<file path="src/rtl/ad_dual_capture.sv">
// Dual 10-bit ADC front-end: sequences output-enables through warm-up and pipeline flush,
// captures both channels with aligned OTR flags, decimates, and counts OTR events.
module ad_dual_capture #(
    parameter int DW         = 10,
    parameter int WARMUP_CYC = 200,
    parameter int FLUSH_CYC  = 6,
    parameter int DECIM_W    = 8,
    parameter int OTR_CNT_W  = 16
) (
    input  logic                 clk_20M,
    input  logic                 rst,
    input  logic                 en,
    input  logic [DECIM_W-1:0]   decim,
    input  logic                 otr_clr,
    input  logic [DW-1:0]        adc1_pin,
    input  logic [DW-1:0]        adc2_pin,
    input  logic                 otr1_pin,
    input  logic                 otr2_pin,
    output logic                 ad1oe,
    output logic                 ad2oe,
    output logic [DW-1:0]        ad_data1,
    output logic [DW-1:0]        ad_data2,
    output logic                 OTR1,
    output logic                 OTR2,
    output logic                 data_valid,
    output logic                 ready,
    output logic [OTR_CNT_W-1:0] otr1_cnt,
    output logic [OTR_CNT_W-1:0] otr2_cnt
);

    localparam int CNT_MAX = (WARMUP_CYC > FLUSH_CYC) ? WARMUP_CYC : FLUSH_CYC;
    localparam int CNT_W   = $clog2(CNT_MAX + 1);
    localparam logic [CNT_W-1:0] WARM_LAST  = CNT_W'(WARMUP_CYC - 1);
    localparam logic [CNT_W-1:0] FLUSH_LAST = CNT_W'(FLUSH_CYC - 1);

    typedef enum logic [1:0] {
        IDLE  = 2'd0,
        WARM  = 2'd1,
        FLUSH = 2'd2,
        RUN   = 2'd3
    } state_t;

    state_t               state_q, state_d;
    logic [CNT_W-1:0]     cnt_q, cnt_d;
    logic [DECIM_W-1:0]   dcnt_q, dcnt_d;

    logic [DW-1:0]        adc1_r1_q, adc2_r1_q;
    logic                 otr1_r1_q, otr2_r1_q;

    logic                 oe_q, oe_d;
    logic                 ready_q, ready_d;
    logic                 dv_q, dv_d;
    logic [DW-1:0]        data1_q, data1_d, data2_q, data2_d;
    logic                 otr1_q, otr1_d, otr2_q, otr2_d;
    logic [OTR_CNT_W-1:0] otr1_cnt_q, otr1_cnt_d, otr2_cnt_q, otr2_cnt_d;

    // Pin capture stage: free-running so it can pack into the I/O flops.
    always_ff @(posedge clk_20M) begin
        adc1_r1_q <= adc1_pin;
        adc2_r1_q <= adc2_pin;
        otr1_r1_q <= otr1_pin;
        otr2_r1_q <= otr2_pin;
    end

    always_ff @(posedge clk_20M) begin
        if (rst) begin
            state_q    <= IDLE;
            cnt_q      <= '0;
            dcnt_q     <= '0;
            oe_q       <= 1'b1;
            ready_q    <= 1'b0;
            dv_q       <= 1'b0;
            data1_q    <= '0;
            data2_q    <= '0;
            otr1_q     <= 1'b0;
            otr2_q     <= 1'b0;
            otr1_cnt_q <= '0;
            otr2_cnt_q <= '0;
        end else begin
            state_q    <= state_d;
            cnt_q      <= cnt_d;
            dcnt_q     <= dcnt_d;
            oe_q       <= oe_d;
            ready_q    <= ready_d;
            dv_q       <= dv_d;
            data1_q    <= data1_d;
            data2_q    <= data2_d;
            otr1_q     <= otr1_d;
            otr2_q     <= otr2_d;
            otr1_cnt_q <= otr1_cnt_d;
            otr2_cnt_q <= otr2_cnt_d;
        end
    end

    always_comb begin
        state_d = state_q;
        cnt_d   = cnt_q;
        dcnt_d  = dcnt_q;
        if (!en) begin
            state_d = IDLE;
            cnt_d   = '0;
            dcnt_d  = '0;
        end else begin
            case (state_q)
                IDLE: begin
                    state_d = WARM;
                    cnt_d   = '0;
                end
                WARM: begin
                    if (cnt_q == WARM_LAST) begin
                        state_d = FLUSH;
                        cnt_d   = '0;
                    end else begin
                        cnt_d = cnt_q + CNT_W'(1);
                    end
                end
                FLUSH: begin
                    if (cnt_q == FLUSH_LAST) begin
                        state_d = RUN;
                        cnt_d   = '0;
                        dcnt_d  = '0;
                    end else begin
                        cnt_d = cnt_q + CNT_W'(1);
                    end
                end
                RUN: begin
                    // decim is only looked at on reload, so mid-period changes wait for the next strobe.
                    dcnt_d = (dcnt_q == '0) ? decim : dcnt_q - DECIM_W'(1);
                end
                default: begin
                    state_d = IDLE;
                    cnt_d   = '0;
                    dcnt_d  = '0;
                end
            endcase
        end
    end

    // Outputs are registered against state_d so OE and strobes land on the same edge as the state change.
    always_comb begin
        oe_d       = !((state_d == FLUSH) || (state_d == RUN));
        ready_d    = (state_d == RUN);
        dv_d       = (state_d == RUN) && (dcnt_d == '0);
        data1_d    = data1_q;
        data2_d    = data2_q;
        otr1_d     = otr1_q;
        otr2_d     = otr2_q;
        otr1_cnt_d = otr1_cnt_q;
        otr2_cnt_d = otr2_cnt_q;
        if (dv_d) begin
            data1_d = adc1_r1_q;
            data2_d = adc2_r1_q;
            otr1_d  = otr1_r1_q;
            otr2_d  = otr2_r1_q;
            if (otr1_r1_q && !(&otr1_cnt_q)) begin
                otr1_cnt_d = otr1_cnt_q + OTR_CNT_W'(1);
            end
            if (otr2_r1_q && !(&otr2_cnt_q)) begin
                otr2_cnt_d = otr2_cnt_q + OTR_CNT_W'(1);
            end
        end
        if (otr_clr) begin
            otr1_cnt_d = '0;
            otr2_cnt_d = '0;
        end
    end

    assign ad1oe      = oe_q;
    assign ad2oe      = oe_q;
    assign ad_data1   = data1_q;
    assign ad_data2   = data2_q;
    assign OTR1       = otr1_q;
    assign OTR2       = otr2_q;
    assign data_valid = dv_q;
    assign ready      = ready_q;
    assign otr1_cnt   = otr1_cnt_q;
    assign otr2_cnt   = otr2_cnt_q;

endmodule

</file>
<file path="config.mk">
export PLATFORM = asap7
export DESIGN_NAME = ad_dual_capture
export DESIGN_NICKNAME = d
export VERILOG_FILES = /design/src/rtl/ad_dual_capture.sv
export SDC_FILE = /design/constraint.sdc
export NUM_CORES = 1
export LEC_CHECK = 0
export ABC_AREA = 1
export BUFFER_PORTS_ARGS = -buffer_cell BUFx2_ASAP7_75t_R
export CAP_MARGIN = 20
export CELL_PAD_IN_SITES_DETAIL_PLACEMENT = 0
export CELL_PAD_IN_SITES_GLOBAL_PLACEMENT = 1
export CORE_ASPECT_RATIO = 0.9
export CORE_MARGIN = 1
export CORE_UTILIZATION = 46
export CORNER = TC
export CTS_CLUSTER_SIZE = 40
export DETAILED_ROUTE_END_ITERATION = 10
export GPL_TIMING_DRIVEN = 0
export PLACE_DENSITY_LB_ADDON = 0.1
export SLEW_MARGIN = 40
export SYNTH_ARGS = -nofsm -noshare
export SYNTH_HDL_FRONTEND = slang
export SYNTH_SLANG_ARGS = --single-unit
</file>
<file path="constraint.sdc">
# times in ps, capacitances in fF
create_clock -name clk_20M -period 475 [get_ports clk_20M]
set_input_delay 23.75 -clock clk_20M [delete_from_list [all_inputs] [get_ports clk_20M]]
set_output_delay 23.75 -clock clk_20M [all_outputs]
set_load 1 [all_outputs]
</file>
==> results of run 1 <==
[flip-flops by register name, summed over array words and instances (netlist names)]
register,flops
ad_data2,10
otr1_cnt,16
dcnt_q,8
ad1oe,1
data_valid,1
adc1_r1_q,10
OTR1,1
ready,1
cnt_q,8
otr2_r1_q,1
OTR2,1
adc2_r1_q,10
state_q,2
otr1_r1_q,1
otr2_cnt,16
ad_data1,10
[kinds of logic (layout without fill, tap and decap cells)]
| group | Yosys count | after routing | synth area share |
|---|---|---|---|
| xor gates and xnor gates | 20 | 20 | 0.04140 |
| DFF | 97 | 97 | 0.3651 |
| and+or+nand+nor | 188 | 188 | 0.2680 |
| buffers and inverters | 135 | 332 | 0.09484 |
| AOI/OAI and AO/OA | 157 | 157 | 0.2307 |
[worst reg2reg max path, stage by stage, from the launching register on]
cell	delay [ps]
DFFHQNx1	84
INVx2	21
NOR2x2	18
INVx2	10
AOI21x1	39
NOR2x2	32
NAND2x1	20
NAND2x1	19
AND3x1	31
INVx2	22
NOR2x2	28
BUFx6f	35
AOI21x1	16
OA21x2	23
[report_power, final]
part	switching [uW]	internal, uW	total, uW
Sequential	2.10	240	242
Clock	108	49.7	158
Combinational	18.2	18.0	36.3
Total	128	308	436
[per-stage QoR]
step	instances	hold slack, ps	utilization
final	884	4.823	0.5817
after floorplan	597	13.14	-
after detailed placement	776	29.46	0.5237
after CTS	884	2.057	0.5817
after global routing	884	1.288	0.5817
after global placement	776	29.36	0.5237
[cell usage after synthesis (10+ instances only)]
cell      instances  share of area
INVx1           105          0.059
DFFHQNx1         97           0.37
AOI21x1          68           0.10
NOR2x1           59          0.067
OAI21x1          54          0.081
NAND2x1          37          0.042
NAND3x1          31          0.064
OA21x2           24          0.032
XOR2x2           20          0.041
AND2x2           15          0.017
AND3x1           11          0.012
NOR2x2           10          0.019
[cells in the final DEF, fill, tap and decap left out, types with 2 or more instances in the layout]
cell,Yosys,final
AND2x2,15,15
AND3x1,11,11
AND4x1,5,5
AO21x1,8,8
AOI211x1,2,2
AOI21x1,68,68
BUFx2,8,189
BUFx3,4,4
BUFx4,0,9
BUFx5,2,2
BUFx6f,7,7
CKINVDCx10,0,2
DFFHQNx1,97,97
INVx1,105,105
INVx2,7,7
INVx6,0,2
NAND2x1,37,37
NAND2x2,5,5
NAND3x1,31,31
NAND3x2,2,2
NOR2x1,59,59
NOR2x2,10,10
NOR3x1,6,6
OA21x2,24,24
OAI21x1,54,54
OR3x1,3,3
XOR2x2,20,20
[final timing paths]
check	endpoint	startpoint	slack, ps
max	ad_data1[8]	state_q[0]	67
min	dcnt_q[1]	decim[1]	5
max reg2reg	ad_data1[8]	state_q[0]	67
min reg2reg	otr2_cnt[15]	otr2_cnt[15]	53
[metal layers]
metal,track usage,up-vias
M5,0.02488,0
M4,0.03419,62
M2,0.1925,2950
M6,0,0
M1,-,2271
M7,0,-
M3,0.1680,201
[final cells by class]
cell class | count | area (sq um)
Buffer | 21 | 2.187
Inverter | 114 | 5.161
Sequential cell | 97 | 28.29
Clock buffer | 9 | 0.9185
Multi-Input combinational cell | 365 | 41.84
Tap cell | 90 | 2.624
Timing Repair Buffer | 181 | 13.19
Fill cell | 876 | 69.17
Clock inverter | 7 | 1.954
[timing repair]
action,in CTS,in global routing
gates resized for setup,0,0
hold endpoints to repair,30,0
hold buffers,92,0
==> run_results.csv, run 1 <==
group,metric,value,unit
worst_setup_path,worstPathMaxFanout,10,
worst_hold_path,min_path_cells,4,
sta,hold_viol_final,0,
grt,grt_pass1_vias,5371,
grt,overflow,0,
sta,max_freq,2.450,GHz
worst_setup_path,critical_path.max_stage_delay,84,ps
route,avgViaCountPerCell,6.204,
sta,post-route-period-util,0.8593,
yosys,netlist_instances,597,
route,top_layer,"M5",
worst_setup_path,crit_slowest_cell,"DFFHQNx1",
yosys,synth_seq_cells,97,
worst_setup_path,critPathBufInv,4,
place,place_ws,73.38,ps
route,wl_m4,108,microns
route,ant_nets,0,
cts,clockBufferDepth,2,
yosys,yosysWarningCount,1,
route,vias,5484,
grt,track_usage,0.08612,
route,wl_m3,749,microns
worst_setup_path,cp-start-kind,"flop",
cts,postCtsSetupBuffers,0,
grt,grt_pass1_wl,2500,microns
yosys,netlist_area,77.48,sq um
die,ios,92,
power,power_density,4532,mW/mm^2
cts,insertion_delay,71,ps
power,leakagePower,0.08854,uW
cts,cts_tree,"built",
die,dieArea,224.4,sq um
cts,cts-root-buf,"BUFx4",
place,hpwl,1113,microns
worst_hold_path,hp-class,"in -> reg",
worst_setup_path,critical_path_required,534,ps
worst_setup_path,cp_top_family,"simple AND/OR/NAND/NOR gates",
cts,htree_levels,3,
worst_setup_path,path_class,"reg -> reg",
final_layout,drive_above_1_share,0.3841,
final_layout,syn_to_final_growth,24.13,%
route,drc_errors,0,
sta,rsz0062_at_grt,"false",
final_layout,final_area,96.17,sq um
place,place_area,86.59,sq um
power,power,435.9,uW
place,place.port_buffers,89,
final_layout,diodes,0,
die,rows,45,
place,gp_congestion,0.5401,
power,vdd_ir_drop_max,1.932,mV
route,first_pass_iters,5,
route,wl_m2,638,microns
yosys,ys_types,31,
sta,relSlewSlack,0.7275,
cts,cts_buffers,9,
route,wl_per_cell,1.752,microns
cts,cts.sinks,97,
cts,clk_pin_slew,35,ps
status,status,"completed",
grt,grt_max_degree,22,
worst_setup_path,crit_arrival,467,ps
final_layout,nNetsFinal,823,
route,drt-initial-drc-count,71,
die,coreArea,165.3,sq um
worst_setup_path,crit_chain,"INVx2 > NOR2x2 > INVx2 > AOI21x1 > NOR2x2 > NAND2x1 > NAND2x1 > AND3x1 > INVx2 > NOR2x2 > BUFx6f > AOI21x1 > OA21x2",
yosys,yosysSeqAreaShare,0.3651,
worst_setup_path,cp-end-kind,"flop",
sta,maxSlewViolCount,0,
sta,setup_ws,66.83,ps
flow_run,max-cap-violations,0,
yosys,async_flop_share,0,
sta,worst_slew_pin_slew,87.20,ps
yosys,syn-mean-instance-area,0.1298,sq um
sta,clock_skew,5.923,ps
sta,finalSetupTns,0,ps
die,initial_core_util,0.4686,
sta,min_period,408.2,ps
yosys,synth_ff_type,"DFFHQNx1",
worst_setup_path,crit_cells,13,
route,drt_wl_total,1549,microns
yosys,synth_fp_nets,631,
worst_setup_path,reg2regPathDepth,13,
die,chipWidth,15.68,microns
die,die_h,14.31,microns
sta,setup_violations,0,
(Power assumes the default switching activity.)
==> run 2: changes to the inputs <==
--- a/config.mk
+++ b/config.mk
@@ -6,16 +6,16 @@
 export NUM_CORES = 1
 export LEC_CHECK = 0
 export ABC_AREA = 1
-export BUFFER_PORTS_ARGS = -buffer_cell BUFx2_ASAP7_75t_R
 export CAP_MARGIN = 20
 export CELL_PAD_IN_SITES_DETAIL_PLACEMENT = 0
 export CELL_PAD_IN_SITES_GLOBAL_PLACEMENT = 1
 export CORE_ASPECT_RATIO = 0.9
 export CORE_MARGIN = 1
-export CORE_UTILIZATION = 46
+export CORE_UTILIZATION = 48
 export CORNER = TC
 export CTS_CLUSTER_SIZE = 40
 export DETAILED_ROUTE_END_ITERATION = 10
+export DONT_BUFFER_PORTS = 1
 export GPL_TIMING_DRIVEN = 0
 export PLACE_DENSITY_LB_ADDON = 0.1
 export SLEW_MARGIN = 40
==> run 2 against run 1 <==
Net effect: final area down 3.9%; sequential share of layout area up 1.2 points; clock power up 3%; critical path depth down 1; global-route usage up 0.46 points.
==> run_results.csv, run 2 (synthesis results as in run 1) <==
group,metric,value,unit
cts,cts_tree,"built",
route,drc_errors,0,
cts,cts-root-buf,"BUFx4",
route,wl_per_cell,1.917,microns
power,power_density,4762,mW/mm^2
power,vdd_ir_drop_max,1.756,mV
sta,finalSetupTns,0,ps
sta,hold_viol_final,0,
cts,cts.sinks,97,
die,die_h,14.05,microns
worst_hold_path,hp-class,"in -> reg",
die,chipWidth,15.39,microns
worst_hold_path,min_to,"ad_data2[1]",
status,status,"completed",
final_layout,layoutNonFillerInstCount,823,
worst_setup_path,r2r_end,"ad_data1[6]",
die,coreArea,158.5,sq um
grt,overflow,0,
power,leakagePower,0.08094,uW
sta,setup_violations,0,
final_layout,final_common_cell,"BUFx2",
grt,grt_pass1_vias,5109,
route,drt-initial-drc-count,58,
worst_setup_path,cp-end-kind,"flop",
sta,max_freq,2.455,GHz
route,drt_wl_total,1578,microns
die,ios,92,
worst_setup_path,crit_slowest_cell,"DFFHQNx1",
place,post-place-cells,685,
sta,relSlewSlack,0.7136,
die,initial_core_util,0.4890,
worst_setup_path,regToRegStartpoint,"dcnt_q[0]",
worst_setup_path,crit_chain,"NAND2x2 > NOR2x2 > NAND3x1 > OAI21x1 > BUFx2 > NAND2x2 > NOR2x1 > NAND3x2 > NOR2x2 > BUFx6f > AOI21x1 > OA21x2",
sta,clock_skew,6.985,ps
grt,grt_pass1_wl,2505,microns
cts,htree_levels,3,
power,p_int,308.9,uW
die,dieArea,216.3,sq um
power,pwr-share-comb,0.082,
worst_setup_path,critical_path_required,534,ps
place,place.port_buffers,0,
worst_setup_path,cp-start-kind,"flop",
power,p_switching,131.1,uW
route,ant_nets,0,
worst_setup_path,reg2regPathDepth,12,
final_layout,drive_above_1_share,0.3347,
power,netSwitchingFraction,0.2980,
final_layout,final_cell_mix,"BUFx2, INVx1, DFFHQNx1",
worst_setup_path,r2r_slack,68,ps
die,rows,44,
route,avgViaCountPerCell,6.443,
sta,maxSlewViolCount,0,
final_layout,syn_to_final_growth,19.29,%
final_layout,nNetsFinal,764,
worst_setup_path,crit_arrival,466,ps
sta,worst_slew_pin_slew,91.64,ps
grt,track_usage,0.09074,
worst_hold_path,min_from,"rst",
cts,insertion_delay,72,ps
worst_setup_path,critical_path.max_stage_delay,80,ps
worst_hold_path,min_path_cells,4,
worst_setup_path,path_class,"reg -> reg",
worst_setup_path,worstPathMaxFanout,10,
power,clkPwrFrac,0.368,
cts,cts_buffers,9,
grt,grt_max_degree,23,
cts,clockBufferDepth,2,
route,vias,5303,
sta,rsz0062_at_grt,"false",
route,first_pass_iters,4,
place,gp_congestion,0.5508,
sta,post-route-period-util,0.8575,
cts,clk_pin_slew,36,ps
power,p_seq_frac,0.550,
sta,min_period,407.3,ps
flow_run,max-cap-violations,0,
final_layout,diodes,0,
place,hpwl,1082,microns
run 2: cell types whose count changed in the layout (fill, tap and decap cells not counted), moves of 2 or more:
cell | before | now
INVx6 | 2 | 0
CKINVDCx9p33 | 0 | 2
BUFx2 | 189 | 130
CKINVDCx10 | 2 | 0
CKINVDCx6p67 | 0 | 3
run 2: power groups by stage:
stage,Combinational [uW],Clock [uW],Sequential [uW]
detailed placement,18.5,0,253
CTS,35.0,165,242
global route,37.7,172,242
finish,36.2,162,242
global placement,18.4,0,253
floorplan,16.3,0,252
run 2: layout make-up:
| class | instances | area (sq um) |
|---|---|---|
| plain buffers | 21 | 2.187 |
| flip-flops and latches | 97 | 28.29 |
| inverters | 114 | 5.161 |
| clock inverters | 7 | 2.566 |
| clock buffers | 9 | 0.9185 |
| multi-input cells | 365 | 41.84 |
| well taps | 88 | 2.566 |
| repair buffers | 122 | 8.894 |
| fillers | 798 | 66.03 |
run 2: metrics by stage:
stage / total power, uW / setup slack [ps] / hold slack (ps) / util / cell area [sq um]
2_1_floorplan: 268.8 / 111.6 / 13.14 / - / 77.48
6_report: 440.1 / 67.70 / 3.253 / 0.5833 / 92.42
3_3_place_gp: 271.1 / 76.03 / 13.19 / 0.5052 / 80.04
5_1_grt: 451.4 / 50.21 / 1.337 / 0.5833 / 92.42
4_1_cts: 441.9 / 70.46 / 0.2642 / 0.5828 / 92.35
3_5_place_dp: 271.2 / 72.27 / 13.19 / 0.5052 / 80.04
run 2: critical path, delay by kind of cell, from the launching register on:
| family | cells | cell delay [ps] |
|---|---|---|
| simple gates | 7 | 198 |
| flops | 1 | 80 |
| buf+inv | 2 | 57 |
| compound gates | 3 | 54 |
run 2: layer usage:
layer / share of wire / GRT usage / vias up / routed length (microns)
M1: - / - / 2153 / -
M2: 0.40 / 0.1989 / 2839 / 627
M3: 0.48 / 0.1824 / 248 / 759
M4: 0.086 / 0.03608 / 63 / 136
M5: 0.035 / 0.02396 / 0 / 55
M6: 0 / 0 / 0 / 0
M7: 0 / 0 / - / 0
run 2: worst max-delay path by stage:
stage	from	end	slack, ps	depth (start not counted)
finish	dcnt_q[0]	ad_data1[6]	68	12
global route	dcnt_q[0]	ad_data1[6]	50	12
CTS	dcnt_q[0]	ad_data1[9]	70	12
detailed placement	state_q[0]	ad_data1[9]	72	13
global placement	dcnt_q[1]	ad_data2[8]	76	12
floorplan	dcnt_q[0]	OTR2	112	13
run 2: what timing repair did:
item                       4_1_cts  5_1_grt
gates resized for setup          0        0
hold endpoints to repair        42        1
setup endpoints to repair        0        0
hold buffers                   121        1
setup buffers                    0        0
